<file path="config.mk">
export PLATFORM = ihp-sg13g2
export DESIGN_NAME = div5_recombine_serial
export DESIGN_NICKNAME = d
export VERILOG_FILES = /design/src/rtl/div5_recombine_serial_pkg.sv /design/src/rtl/div5_recombine_serial_mul_digit.sv /design/src/rtl/div5_recombine_serial.sv
export SDC_FILE = /design/constraint.sdc
export NUM_CORES = 1
export LEC_CHECK = 0
export ABC_AREA = 1
export BUFFER_PORTS_ARGS = -buffer_cell sg13g2_buf_4
export CORE_ASPECT_RATIO = 1.1
export CORE_MARGIN = 22
export CORE_UTILIZATION = 35
export DETAILED_ROUTE_END_ITERATION = 12
export HOLD_SLACK_MARGIN = 0.06
export PLACE_DENSITY_LB_ADDON = 0.1
export SLEW_MARGIN = 10
export SYNTH_ARGS = -nofsm -noshare
export SYNTH_HDL_FRONTEND = slang
export SYNTH_SLANG_ARGS = --single-unit
</file>
<file path="constraint.sdc">
create_clock -name clk -period 1.1 [get_ports clk]
set_input_delay 0.22 -clock clk [delete_from_list [all_inputs] [get_ports clk]]
set_output_delay 0.22 -clock clk [all_outputs]
set_load 0.01 [all_outputs]
</file>
<file path="src/rtl/div5_recombine_serial_pkg.sv">
// Shared constants and types for the digit-serial 5*q + r recombiner.
// Optional feature macro: DIV5_RECOMBINE_REM_CHECK_EN (remainder range flag).
package div5_pkg;

   localparam int W       = 64;
   localparam int DIGIT_W = 3;
   localparam int NDIG    = (W + DIGIT_W - 1) / DIGIT_W;
   localparam int ACC_W   = DIGIT_W * NDIG;
   localparam int DIVISOR = 5;
   localparam int REM_W   = 3;
   localparam int CARRY_W = 3;
   localparam int CNT_W   = 5;

   localparam logic [CNT_W-1:0] CNT_LAST = CNT_W'(NDIG - 1);

   typedef enum logic [1:0] {
      IDLE = 2'd0,
      RUN  = 2'd1,
      DONE = 2'd2
   } state_t;

endpackage

</file>
<file path="src/rtl/div5_recombine_serial_mul_digit.sv">
// One radix-8 step of 5*q + carry: six inputs, six outputs, a single LUT6 level.
// Carry stays within 0..5 because 5*7 + 7 = 42 < 48.
module div5_mul_digit
   import div5_pkg::*;
(
   input  logic [DIGIT_W-1:0] d,
   input  logic [CARRY_W-1:0] c_in,
   output logic [DIGIT_W-1:0] digit,
   output logic [CARRY_W-1:0] c_out
);

   logic [5:0] sum;

   // Multiply the digit by the divisor and add the incoming carry, then split the sum.
   always_comb begin
      sum   = 6'({3'b000, d} * 6'(DIVISOR)) + {3'b000, c_in};
      digit = sum[DIGIT_W-1:0];
      c_out = sum[5:DIGIT_W];
   end

endmodule

</file>
<file path="src/rtl/div5_recombine_serial.sv">
// Digit-serial recombiner: x = 5*q + r, LSB first, one 3-bit digit per cycle.
// Optional feature macro: DIV5_RECOMBINE_REM_CHECK_EN flags in_r >= 5 alongside the result.
module div5_recombine_serial
   import div5_pkg::*;
(
   input  logic               clk,
   input  logic               rst,
   input  logic               in_valid,
   output logic               in_ready,
   input  logic [W-1:0]       in_q,
   input  logic [REM_W-1:0]   in_r,
   output logic               out_valid,
   input  logic               out_ready,
   output logic [W-1:0]       out_x,
   output logic               out_ovf,
   output logic               out_rem_err
);

   state_t               state;
   state_t               state_next;
   logic [CNT_W-1:0]     cnt;
   logic [ACC_W-1:0]     q_sr;
   logic [ACC_W-1:0]     acc;
   logic [ACC_W-1:0]     acc_next;
   logic [CARRY_W-1:0]   carry;
   logic [DIGIT_W-1:0]   step_digit;
   logic [CARRY_W-1:0]   step_carry;
   logic                 last_digit;

   div5_mul_digit u_mul_digit (
      .d     (q_sr[DIGIT_W-1:0]),
      .c_in  (carry),
      .digit (step_digit),
      .c_out (step_carry)
   );

   assign acc_next   = {step_digit, acc[ACC_W-1:DIGIT_W]};
   assign last_digit = (cnt == CNT_LAST);

   // State register; reset aborts any operation in progress.
   always_ff @(posedge clk) begin
      if (rst) begin
         state <= IDLE;
      end else begin
         state <= state_next;
      end
   end

   // Next-state and handshake decode: accept only when idle, present only when done.
   always_comb begin
      state_next = state;
      in_ready   = 1'b0;
      out_valid  = 1'b0;
      case (state)
         IDLE: begin
            in_ready = 1'b1;
            if (in_valid) begin
               state_next = RUN;
            end
         end
         RUN: begin
            if (last_digit) begin
               state_next = DONE;
            end
         end
         DONE: begin
            out_valid = 1'b1;
            if (out_ready) begin
               state_next = IDLE;
            end
         end
         default: begin
            state_next = IDLE;
         end
      endcase
   end

   // Serial datapath: the remainder seeds the carry, digits shift into acc from the top.
   always_ff @(posedge clk) begin
      if (rst) begin
         cnt     <= '0;
         q_sr    <= '0;
         acc     <= '0;
         carry   <= '0;
         out_x   <= '0;
         out_ovf <= 1'b0;
      end else begin
         case (state)
            IDLE: begin
               if (in_valid) begin
                  q_sr  <= {{(ACC_W - W){1'b0}}, in_q};
                  carry <= in_r;
                  acc   <= '0;
                  cnt   <= '0;
               end
            end
            RUN: begin
               q_sr  <= q_sr >> DIGIT_W;
               acc   <= acc_next;
               carry <= step_carry;
               cnt   <= cnt + CNT_W'(1);
               if (last_digit) begin
                  out_x   <= acc_next[W-1:0];
                  out_ovf <= (|acc_next[ACC_W-1:W]) | (step_carry != '0);
               end
            end
            default: begin
            end
         endcase
      end
   end

`ifdef DIV5_RECOMBINE_REM_CHECK_EN
   logic rem_err;

   // Flag an out-of-range remainder at accept; it then travels with the result.
   always_ff @(posedge clk) begin
      if (rst) begin
         rem_err <= 1'b0;
      end else if (state == IDLE && in_valid) begin
         rem_err <= (in_r >= REM_W'(DIVISOR));
      end
   end

   assign out_rem_err = rem_err;
`else
   assign out_rem_err = 1'b0;
`endif

endmodule
</file>
==> results.json, run 1 <==
{
  "layoutNonFillerInstCount": 1422,
  "worst-r2r-setup-slack_ns": 0.04,
  "clk_pin_slew_ns": 0.03,
  "cts-root-buf": "buf_8",
  "htreeDepth": 2,
  "maxCapViolCount": 0,
  "p_comb_share_pct": 6.1,
  "leakage_nw": 1640,
  "finalNetCount": 1492,
  "dp_hpwl_um": 25400,
  "drive_above_1_share_pct": 23.7,
  "drc_errors": 0,
  "grt_pass1_vias": 8088,
  "path_cells": "inv_2 > nor3_2 > nand3_1 > nor2_2 > buf_8 > buf_16 > buf_16 > buf_16 > nor2_1 > nor3_1",
  "wl_metal3_um": 14500,
  "globalRoute.totalOverflow": 0,
  "final.setup_skew_ns": 0.00604,
  "grt_max_degree": 9,
  "p_seq_share_pct": 58.1,
  "cpMostUsedCell": "buf_16",
  "endpoint": "out_x[31]",
  "max-vdd-ir-drop_v": 0.00976,
  "route.vias.total": 7432,
  "netlist_area_sq_um": 16600,
  "ys_ff_latch": 202,
  "coreArea_sq_um": 47000,
  "status": "complete, no violations",
  "rows": 60,
  "placed_area_sq_um": 21100,
  "crit_type": "register to register",
  "io_buffers": 137,
  "ff_latch_area_sq_um": 9900,
  "grt_pass1_wl_um": 51600,
  "viasPerCell": 5.23,
  "relSlewSlack_pct": 90.5,
  "grt_usage_pct": 6.42,
  "startpoint": "cnt[2]",
  "multi_input_area_sq_um": 5860,
  "routed_wl_um": 32900,
  "dieArea_sq_um": 68500,
  "wl_metal2_um": 18100,
  "yosysSeqAreaShare_pct": 59.7,
  "end_kind": "register",
  "crit_fanout": 8,
  "cts_made_buffers": 31,
  "cp_slowest_stage_delay_ns": 0.19,
  "yosysWarningCount": 1,
  "max_freq_ghz": 0.946,
  "fin_crit_sh_pct": 96.0,
  "clock_path_buffers": 3,
  "io-pin-count": 139,
  "ctsHoldBuffers": 0,
  "critical_path_arrival_ns": 1.23,
  "syn_to_final_growth_pct": 39.8,
  "drtPass1Iterations": 4,
  "p_switching_mw": 2.86,
  "cts_tree": "built",
  "wl_per_cell_um": 23.1,
  "fillers": 2771,
  "report.final.setup_viol": 0,
  "antenna_found_initial": 0,
  "clock-sinks": 202,
  "design_area_sq_um": 23200,
  "rsz0062_at_grt": "yes",
  "fp.dieH_um": 272,
  "syn_area_per_cell_sq_um": 17.4,
  "gp_congestion": 0.510,
  "crit_required_ns": 1.27,
  "finalHoldViolations": 0,
  "dp.cells": 1369,
  "drv_fanout": 0,
  "rr_startpoint": "cnt[2]",
  "die-width_um": 251,
  "synth_cells": 953,
  "critPathSlowestCell": "dfrbpq_2",
  "ant_nets": 0,
  "finalMaxSlewViolations": 0,
  "antennaDiodeCount": 0,
  "drt_iter0_drc": 248,
  "post_synth_num_cell_types": 28,
  "hold_ws_ns": 0.109,
  "finalPower_mw": 17.7,
  "cellPowerDensity_nw_per_um2": 765,
  "wl_metal4_um": 250,
  "netSwitchingFraction_pct": 16.1,
  "n_tap_cell": 0,
  "reg2reg_depth": 10,
  "hold_class": "input pin to register",
  "p_int_mw": 14.9,
  "min_period_ns": 1.06,
  "pwr-share-clk_pct": 35.7,
  "clk_latency_ns": 0.31,
  "rr_endpoint": "out_x[31]",
  "start_util_pct": 35.2,
  "start_kind": "register",
  "setup_tns_ns": 0,
  "worst_pin_slew_ns": 0.239
}
-- layout by cell type (no fill, tap or decap) --
master / netlist / final
nor4_1: 2 / 2
buf_16: 2 / 33
nor2b_1: 64 / 64
inv_8: 0 / 1
tielo: 1 / 1
buf_4: 7 / 147
xor2_1: 1 / 1
nand2b_1: 3 / 3
buf_1: 31 / 88
a21oi_1: 140 / 137
nor3_2: 1 / 10
nand3_1: 4 / 4
nor2_1: 198 / 164
a21oi_2: 2 / 5
a22oi_1: 63 / 63
inv_4: 2 / 1
nand2_2: 8 / 10
xnor2_1: 2 / 2
dfrbpq_2: 0 / 5
nor2_2: 2 / 36
dfrbpq_1: 202 / 197
inv_2: 2 / 5
o21ai_1: 74 / 74
buf_8: 6 / 53
nand2_1: 18 / 16
buf_2: 37 / 30
inv_1: 16 / 13
nor2b_2: 1 / 1
tiehi: 1 / 202
nor3_1: 63 / 54
-- worst min-delay path by stage --
stage	from	endpoint	depth (start not counted)
3_5_place_dp	acc[4]	out_x[1]	2
6_report	in_q[63]	q_sr[63]	3
5_1_grt	in_q[63]	q_sr[63]	3
4_1_cts	in_q[61]	q_sr[61]	3
3_3_place_gp	cnt[4]	cnt[4]	1
2_1_floorplan	cnt[4]	cnt[4]	1
-- cells by family after synthesis --
family,after synthesis,synth area share [%]
XOR/XNOR,3,0.263
AO/OA/AOI/OAI,279,16.0
buffers and inverters,103,6.14
AND/OR/NAND/NOR,364,17.8
flip-flops,202,59.7
other,2,0.0876
-- metrics by stage --
step	util (%)	setup WS, ns
2_1_floorplan	-	0.0579
3_3_place_gp	44.9	-0.0157
3_5_place_dp	44.9	-0.0540
4_1_cts	48.2	0.000913
5_1_grt	49.2	-0.0467
6_report	49.2	0.0435
-- state kept, by name, indices dropped and copies added (netlist names) --
signal and count:
out_x 64, q_sr 64, acc 63, cnt 5, carry 3, state 2, out_ovf 1
-- final cells by class --
cell class / instances / share of cell area [%]
flip-flops and latches: 202 / 42.8
repair buffers: 317 / 18.8
clock buffers: 34 / 6.19
tie cells: 203 / 6.36
multi-input cells: 646 / 25.3
inverters: 20 / 0.588
-- cell usage after synthesis, drive strengths merged --
cell	number	area share [%]
a22oi	63	4.1
o21ai	74	4.1
xor2	1	0.088
nand2b	3	0.16
buf	83	5.4
inv	20	0.74
nor3	64	3.5
dfrbpq	202	60
nor2b	65	3.6
nor4	2	0.13
xnor2	2	0.18
nor2	200	8.8
a21oi	142	7.8
nand2	26	1.3
tielo	1	0.044
tiehi	1	0.044
nand3	4	0.22
-- routing by layer --
layer   up-vias  part of all wire, %  global-route usage, %
Metal1     4180                    -                      -
Metal2     3194                   55                   15.6
Metal3       58                   44                   10.6
Metal4        0                 0.76                      0
Metal5        -                    0                      0
-- what timing repair did --
| item | in CTS | in global routing |
|---|---|---|
| resized for setup | 11 | 77 |
| setup buffers | 7 | 15 |
| pin swaps | 2 | 21 |
| setup endpoints to repair | 82 | 86 |
-- critical path, delay by kind of cell (launching register included) --
kind / cells / cell delay [ns]
buffers and inverters: 5 / 0.36
AND/OR/NAND/NOR: 5 / 0.38
flip-flops: 1 / 0.19
-- power by group through the flow --
stage                     clock network, mW  registers [mW]  logic, mW
final                                  6.34            10.3       1.08
after global placement                    0            10.4       1.04
after global routing                   6.70            10.3       1.21
after floorplan                           0            10.4      0.610
after CTS                              6.42            10.3       1.06
after detailed placement                  0            10.4       1.05
Power figures use the tool's default switching activity.
==> inputs of run 2 (changes only) <==
--- a/config.mk
+++ b/config.mk
@@ -5,7 +5,6 @@
 export SDC_FILE = /design/constraint.sdc
 export NUM_CORES = 1
 export LEC_CHECK = 0
-export ABC_AREA = 1
 export BUFFER_PORTS_ARGS = -buffer_cell sg13g2_buf_4
 export CORE_ASPECT_RATIO = 1.1
 export CORE_MARGIN = 22
==> results.json, run 2 <==
{
  "status": "complete, no violations",
  "final.setup_skew_ns": 0.00905,
  "coreArea_sq_um": 49000,
  "antenna_found_initial": 0,
  "rows": 61,
  "wl_metal2_um": 17900,
  "clk_pin_slew_ns": 0.03,
  "placed_area_sq_um": 21600,
  "finalPower_mw": 17.8,
  "max_freq_ghz": 0.957,
  "synthTopCellsByArea": "dfrbpq_1 57%, nor2_1 8.4%, mux2_1 6.6%",
  "routed_wl_um": 34000,
  "start_util_pct": 35.5,
  "clock-sinks": 202,
  "io_buffers": 137,
  "grt_max_degree": 9,
  "ys_ff_latch": 202,
  "most-common-layout-cells": "202 x tiehi, 199 x nor2_1, 198 x dfrbpq_1, 147 x buf_4, 96 x nand2_1",
  "worst_pin_slew_ns": 0.201,
  "hold_ws_ns": 0.113,
  "clock_path_buffers": 3,
  "reg2reg_depth": 7,
  "fin_crit_sh_pct": 94.9,
  "cts_tree": "built",
  "io-pin-count": 139,
  "hold_start": "in_q[61]",
  "drt_iter0_drc": 275,
  "fillers": 2875,
  "wl_per_cell_um": 24.1,
  "grt_pass1_vias": 8026,
  "rsz0062_at_grt": "yes",
  "min_to": "q_sr[61]",
  "worst-r2r-setup-slack_ns": 0.07,
  "route.vias.total": 7311,
  "clk_latency_ns": 0.30,
  "min_delay_path_depth": 3,
  "final_core_util_pct": 47.7,
  "yosysSeqAreaShare_pct": 56.8,
  "cellPowerDensity_nw_per_um2": 762,
  "crit_required_ns": 0.88,
  "fin_ws_ns": 0.0556,
  "globalRoute.totalOverflow": 0,
  "viasPerCell": 5.19,
  "grt_usage_pct": 6.28,
  "hold_class": "input pin to register",
  "setup_tns_ns": 0,
  "wl_metal3_um": 15900,
  "drc_errors": 0,
  "min_period_ns": 1.04,
  "synth_top_area_share_pct": 56.8,
  "report.final.setup_viol": 0,
  "synth_cells": 959,
  "crit_type": "register to output port",
  "finalHoldViolations": 0,
  "netlist_area_sq_um": 17400,
  "syn_to_final_growth_pct": 34.3,
  "end_kind": "output port",
  "die-width_um": 257,
  "leakage_nw": 1760,
  "drtPass1Iterations": 4,
  "gp_congestion": 0.524,
  "design_area_sq_um": 23400,
  "dp.cells": 1366,
  "rr_endpoint": "q_sr[44]",
  "synth_top_cell_by_area": "dfrbpq_1",
  "crit_fanout": 3,
  "syn_area_per_cell_sq_um": 18.2,
  "maxCapViolCount": 0,
  "layout_commonest_cell": "tiehi",
  "drv_fanout": 0,
  "synth_common_cells": "202 x dfrbpq_1, 202 x nor2_1, 104 x nand2_1",
  "htreeDepth": 2,
  "fp.dieH_um": 278,
  "post_synth_num_cell_types": 31,
  "antennaDiodeCount": 0,
  "dp_hpwl_um": 25800,
  "ant_nets": 0,
  "place_ws_ns": -0.0104,
  "rr_startpoint": "state[0]",
  "reg_top3": "out_x (64), q_sr (64), acc (63)",
  "finalNetCount": 1480,
  "drive_above_1_share_pct": 22.4,
  "cts-root-buf": "buf_8",
  "dieArea_sq_um": 71400,
  "relSlewSlack_pct": 92.0,
  "yosysWarningCount": 1,
  "ctsHoldBuffers": 0,
  "finalMaxSlewViolations": 0,
  "wl_metal4_um": 199,
  "grt_pass1_wl_um": 53100,
  "cts_made_buffers": 31,
  "max-vdd-ir-drop_v": 0.00883,
  "critical_path_arrival_ns": 0.82,
  "ys.flop_type": "dfrbpq_1",
  "n_tap_cell": 0,
  "start_kind": "register",
  "layoutNonFillerInstCount": 1410
}
==> run 2: cell types whose count changed after synthesis, moves of 6 or more <==
cell / delta
nor2b_1: -61
nor3_1: +6
buf_4: +8
inv_1: -10
nand2_1: +86
nand4_1: +6
mux2_1: +63
buf_8: +11
nand2_2: +22
buf_2: -13
a21oi_1: -66
o21ai_1: -60
==> run 2: logic make-up (layout without fill, tap and decap cells) <==
logic type | count (synthesis) | in the layout | share of synthesized area, %
AND/OR/NAND/NOR | 433 | 433 | 19.8
flip-flops | 202 | 202 | 56.8
AO/OA/AOI/OAI | 160 | 160 | 9.13
buffers and inverters | 93 | 343 | 7.15
multiplexers | 63 | 63 | 6.56
XOR/XNOR | 6 | 6 | 0.500
other | 2 | 203 | 0.0833
==> run 2: worst max path at each step <==
stage	from	end	slack [ns]	depth (start not counted)
after detailed placement	in_valid	q_sr[57]	-0.01	7
after CTS	state[1]	out_valid	-0.006	3
after global routing	state[1]	out_valid	-0.02	3
after global placement	cnt[0]	out_x[40]	0.004	8
after floorplan	state[0]	out_x[0]	0.08	9
final	state[1]	out_valid	0.06	3
==> run 2: critical path, stage by stage (launching register included) <==
cell and delay [ns]:
dfrbpq_2 0.19, buf_2 0.08, nor2b_2 0.15, buf_8 0.11
==> run 2: power breakdown <==
| part | internal [mW] | total [mW] | switching [mW] |
|---|---|---|---|
| logic | 0.613 | 1.20 | 0.588 |
| clock network | 4.14 | 6.32 | 2.18 |
| registers | 10.2 | 10.3 | 0.0883 |
==> run 2: area by class of cell <==
type                    count  area (sq um)  area share, %
flip-flops and latches    202          9900           42.3
multi-input cells         662          6360           27.2
repair buffers            303          4200           17.9
tie cells                 203          1470           6.30
clock buffers              34          1430           6.13
inverters                   6          32.7          0.140
==> run 2: layer usage <==
layer   global-route usage [%]  vias up  part of all wire (%)
Metal5                       0        -                     0
Metal4                       0        0                  0.59
Metal3                    10.6       45                    47
Metal2                    14.9     3151                    53
Metal1                       -     4115                     -
==> run 2: what timing repair did <==
| item | in CTS | in global routing |
|---|---|---|
| gates resized for setup | 8 | 38 |
| pin swaps | 0 | 6 |
| setup buffers | 0 | 11 |
| setup endpoints to repair | 4 | 93 |
==> inputs of run 3 (changes only) <==
--- a/config.mk
+++ b/config.mk
@@ -7,8 +7,7 @@
 export LEC_CHECK = 0
 export BUFFER_PORTS_ARGS = -buffer_cell sg13g2_buf_4
 export CORE_ASPECT_RATIO = 1.1
-export CORE_MARGIN = 22
-export CORE_UTILIZATION = 35
+export CORE_UTILIZATION = 52
 export DETAILED_ROUTE_END_ITERATION = 12
 export HOLD_SLACK_MARGIN = 0.06
 export PLACE_DENSITY_LB_ADDON = 0.1
==> results.json, run 3 (synthesis gave the netlist of run 2 again) <==
{
  "status": "complete, no violations",
  "max-vdd-ir-drop_v": 0.0253,
  "globalRoute.totalOverflow": 0,
  "finalPower_mw": 17.7,
  "io_buffers": 137,
  "grt_usage_pct": 8.81,
  "cts_tree": "built",
  "grt_max_degree": 9,
  "most-common-layout-cells": "202 x tiehi, 200 x nor2_1, 199 x dfrbpq_1, 151 x buf_4, 101 x nand2_1",
  "cts-root-buf": "buf_8",
  "ant_nets": 0,
  "clk_latency_ns": 0.30,
  "rsz0062_at_grt": "yes",
  "relSlewSlack_pct": 93.3,
  "n_tap_cell": 0,
  "wl_per_cell_um": 22.3,
  "viasPerCell": 5.31,
  "syn_to_final_growth_pct": 32.9,
  "report.final.setup_viol": 0,
  "top_usage_layer": "Metal2",
  "hold_class": "input pin to register",
  "clk_pin_slew_ns": 0.03,
  "die-width_um": 210,
  "cp_num_buf_inv": 4,
  "cpMostUsedCell": "buf_4",
  "metal3_usage_pct": 13.4,
  "antenna_found_initial": 0,
  "cts_made_buffers": 31,
  "crit_required_ns": 1.28,
  "critPathSlowestCell": "dfrbpq_2",
  "wl_metal2_um": 17600,
  "routed_wl_um": 31200,
  "max_freq_ghz": 0.925,
  "finalMaxSlewViolations": 0,
  "clock_path_buffers": 3,
  "io-pin-count": 139,
  "finalNetCount": 1470,
  "grt_pass1_vias": 7969,
  "coreArea_sq_um": 32900,
  "start_kind": "register",
  "crit_type": "register to register",
  "maxCapViolCount": 0,
  "gp_congestion": 0.520,
  "path_cells": "buf_1 > nor2b_2 > nand4_1 > buf_4 > buf_4 > buf_8 > nand2_2 > a21oi_1",
  "worst_pin_slew_ns": 0.167,
  "route.vias.total": 7438,
  "final.setup_skew_ns": 0.00378,
  "rows": 50,
  "finalHoldViolations": 0,
  "grt_pass1_wl_um": 50700,
  "dieArea_sq_um": 47600,
  "critPathTopFamily": "buffers and inverters",
  "fp.dieH_um": 227,
  "fin_crit_sh_pct": 98.3,
  "end_kind": "register",
  "leakage_nw": 774,
  "clock-sinks": 202,
  "dp.cells": 1351,
  "layout_commonest_cell": "tiehi",
  "wl_metal4_um": 379,
  "drtPass1Iterations": 4,
  "use_metal4_pct": 0.0469,
  "drv_fanout": 0,
  "min_period_ns": 1.08,
  "layoutNonFillerInstCount": 1400,
  "start_util_pct": 52.9,
  "critical_path_arrival_ns": 1.26,
  "dp_hpwl_um": 24000,
  "antennaDiodeCount": 0,
  "drc_errors": 0,
  "metal2_usage_pct": 22.9,
  "wl_metal3_um": 13100,
  "drt_iter0_drc": 334,
  "setup_tns_ns": 0,
  "cellPowerDensity_nw_per_um2": 764,
  "reg_top3": "out_x (64), q_sr (64), acc (63)",
  "final_core_util_pct": 70.3,
  "cp_slowest_stage_delay_ns": 0.20,
  "crit_fanout": 8,
  "htreeDepth": 2,
  "drive_above_1_share_pct": 21.6
}
-- run 3: stage by stage --
| stage | setup slack [ns] | cell area, sq um | hold WS [ns] |
|---|---|---|---|
| 5_1_grt | -0.0771 | 23200 | 0.0883 |
| 6_report | 0.0191 | 23200 | 0.120 |
| 2_1_floorplan | 0.0791 | 18900 | 0.273 |
| 3_3_place_gp | -0.00199 | 21200 | 0.290 |
| 3_5_place_dp | -0.151 | 21300 | 0.294 |
| 4_1_cts | -0.00854 | 22800 | 0.0959 |
-- run 3: layout make-up --
| type | instances | area (sq um) |
|---|---|---|
| multi-input cells | 662 | 6320 |
| fillers | 1555 | 9770 |
| flip-flops and latches | 202 | 9900 |
| tie cells | 203 | 1470 |
| clock buffers | 34 | 1430 |
| repair buffers | 293 | 4000 |
| inverters | 6 | 32.7 |
-- run 3: power breakdown --
part | internal [mW] | switching [mW] | total [mW]
sequential | 10.2 | 0.0875 | 10.3
combinational | 0.584 | 0.576 | 1.16
clock | 4.14 | 2.09 | 6.23
total | 14.9 | 2.76 | 17.7
-- run 3: worst paths after layout --
path             start        end  slack (ns)  depth (start not counted)
max           state[1]   out_x[9]        0.02                          8
min           in_q[61]   q_sr[61]        0.12                          3
max reg2reg   state[1]   out_x[9]        0.02                          8
min reg2reg  out_x[10]  out_x[10]        0.30                          2
-- run 3: tightest hold or removal path, cell delays in order --
cell and delay [ns]:
buf_4 0.06, a22oi_1 0.07, nor2_1 0.03
-- run 3: timing repair --
item,in CTS,in global routing
resized for setup,10,50
endpoints found under the setup margin,91,163
pin swaps,1,3
gates cloned,0,0
setup buffers,4,11
hold buffers,0,0
-- run 3: routing by layer --
| layer | share of wire [%] | vias up |
|---|---|---|
| Metal1 | - | 4103 |
| Metal2 | 56 | 3245 |
| Metal3 | 42 | 82 |
| Metal5 | 0.28 | - |
| Metal4 | 1.2 | 8 |
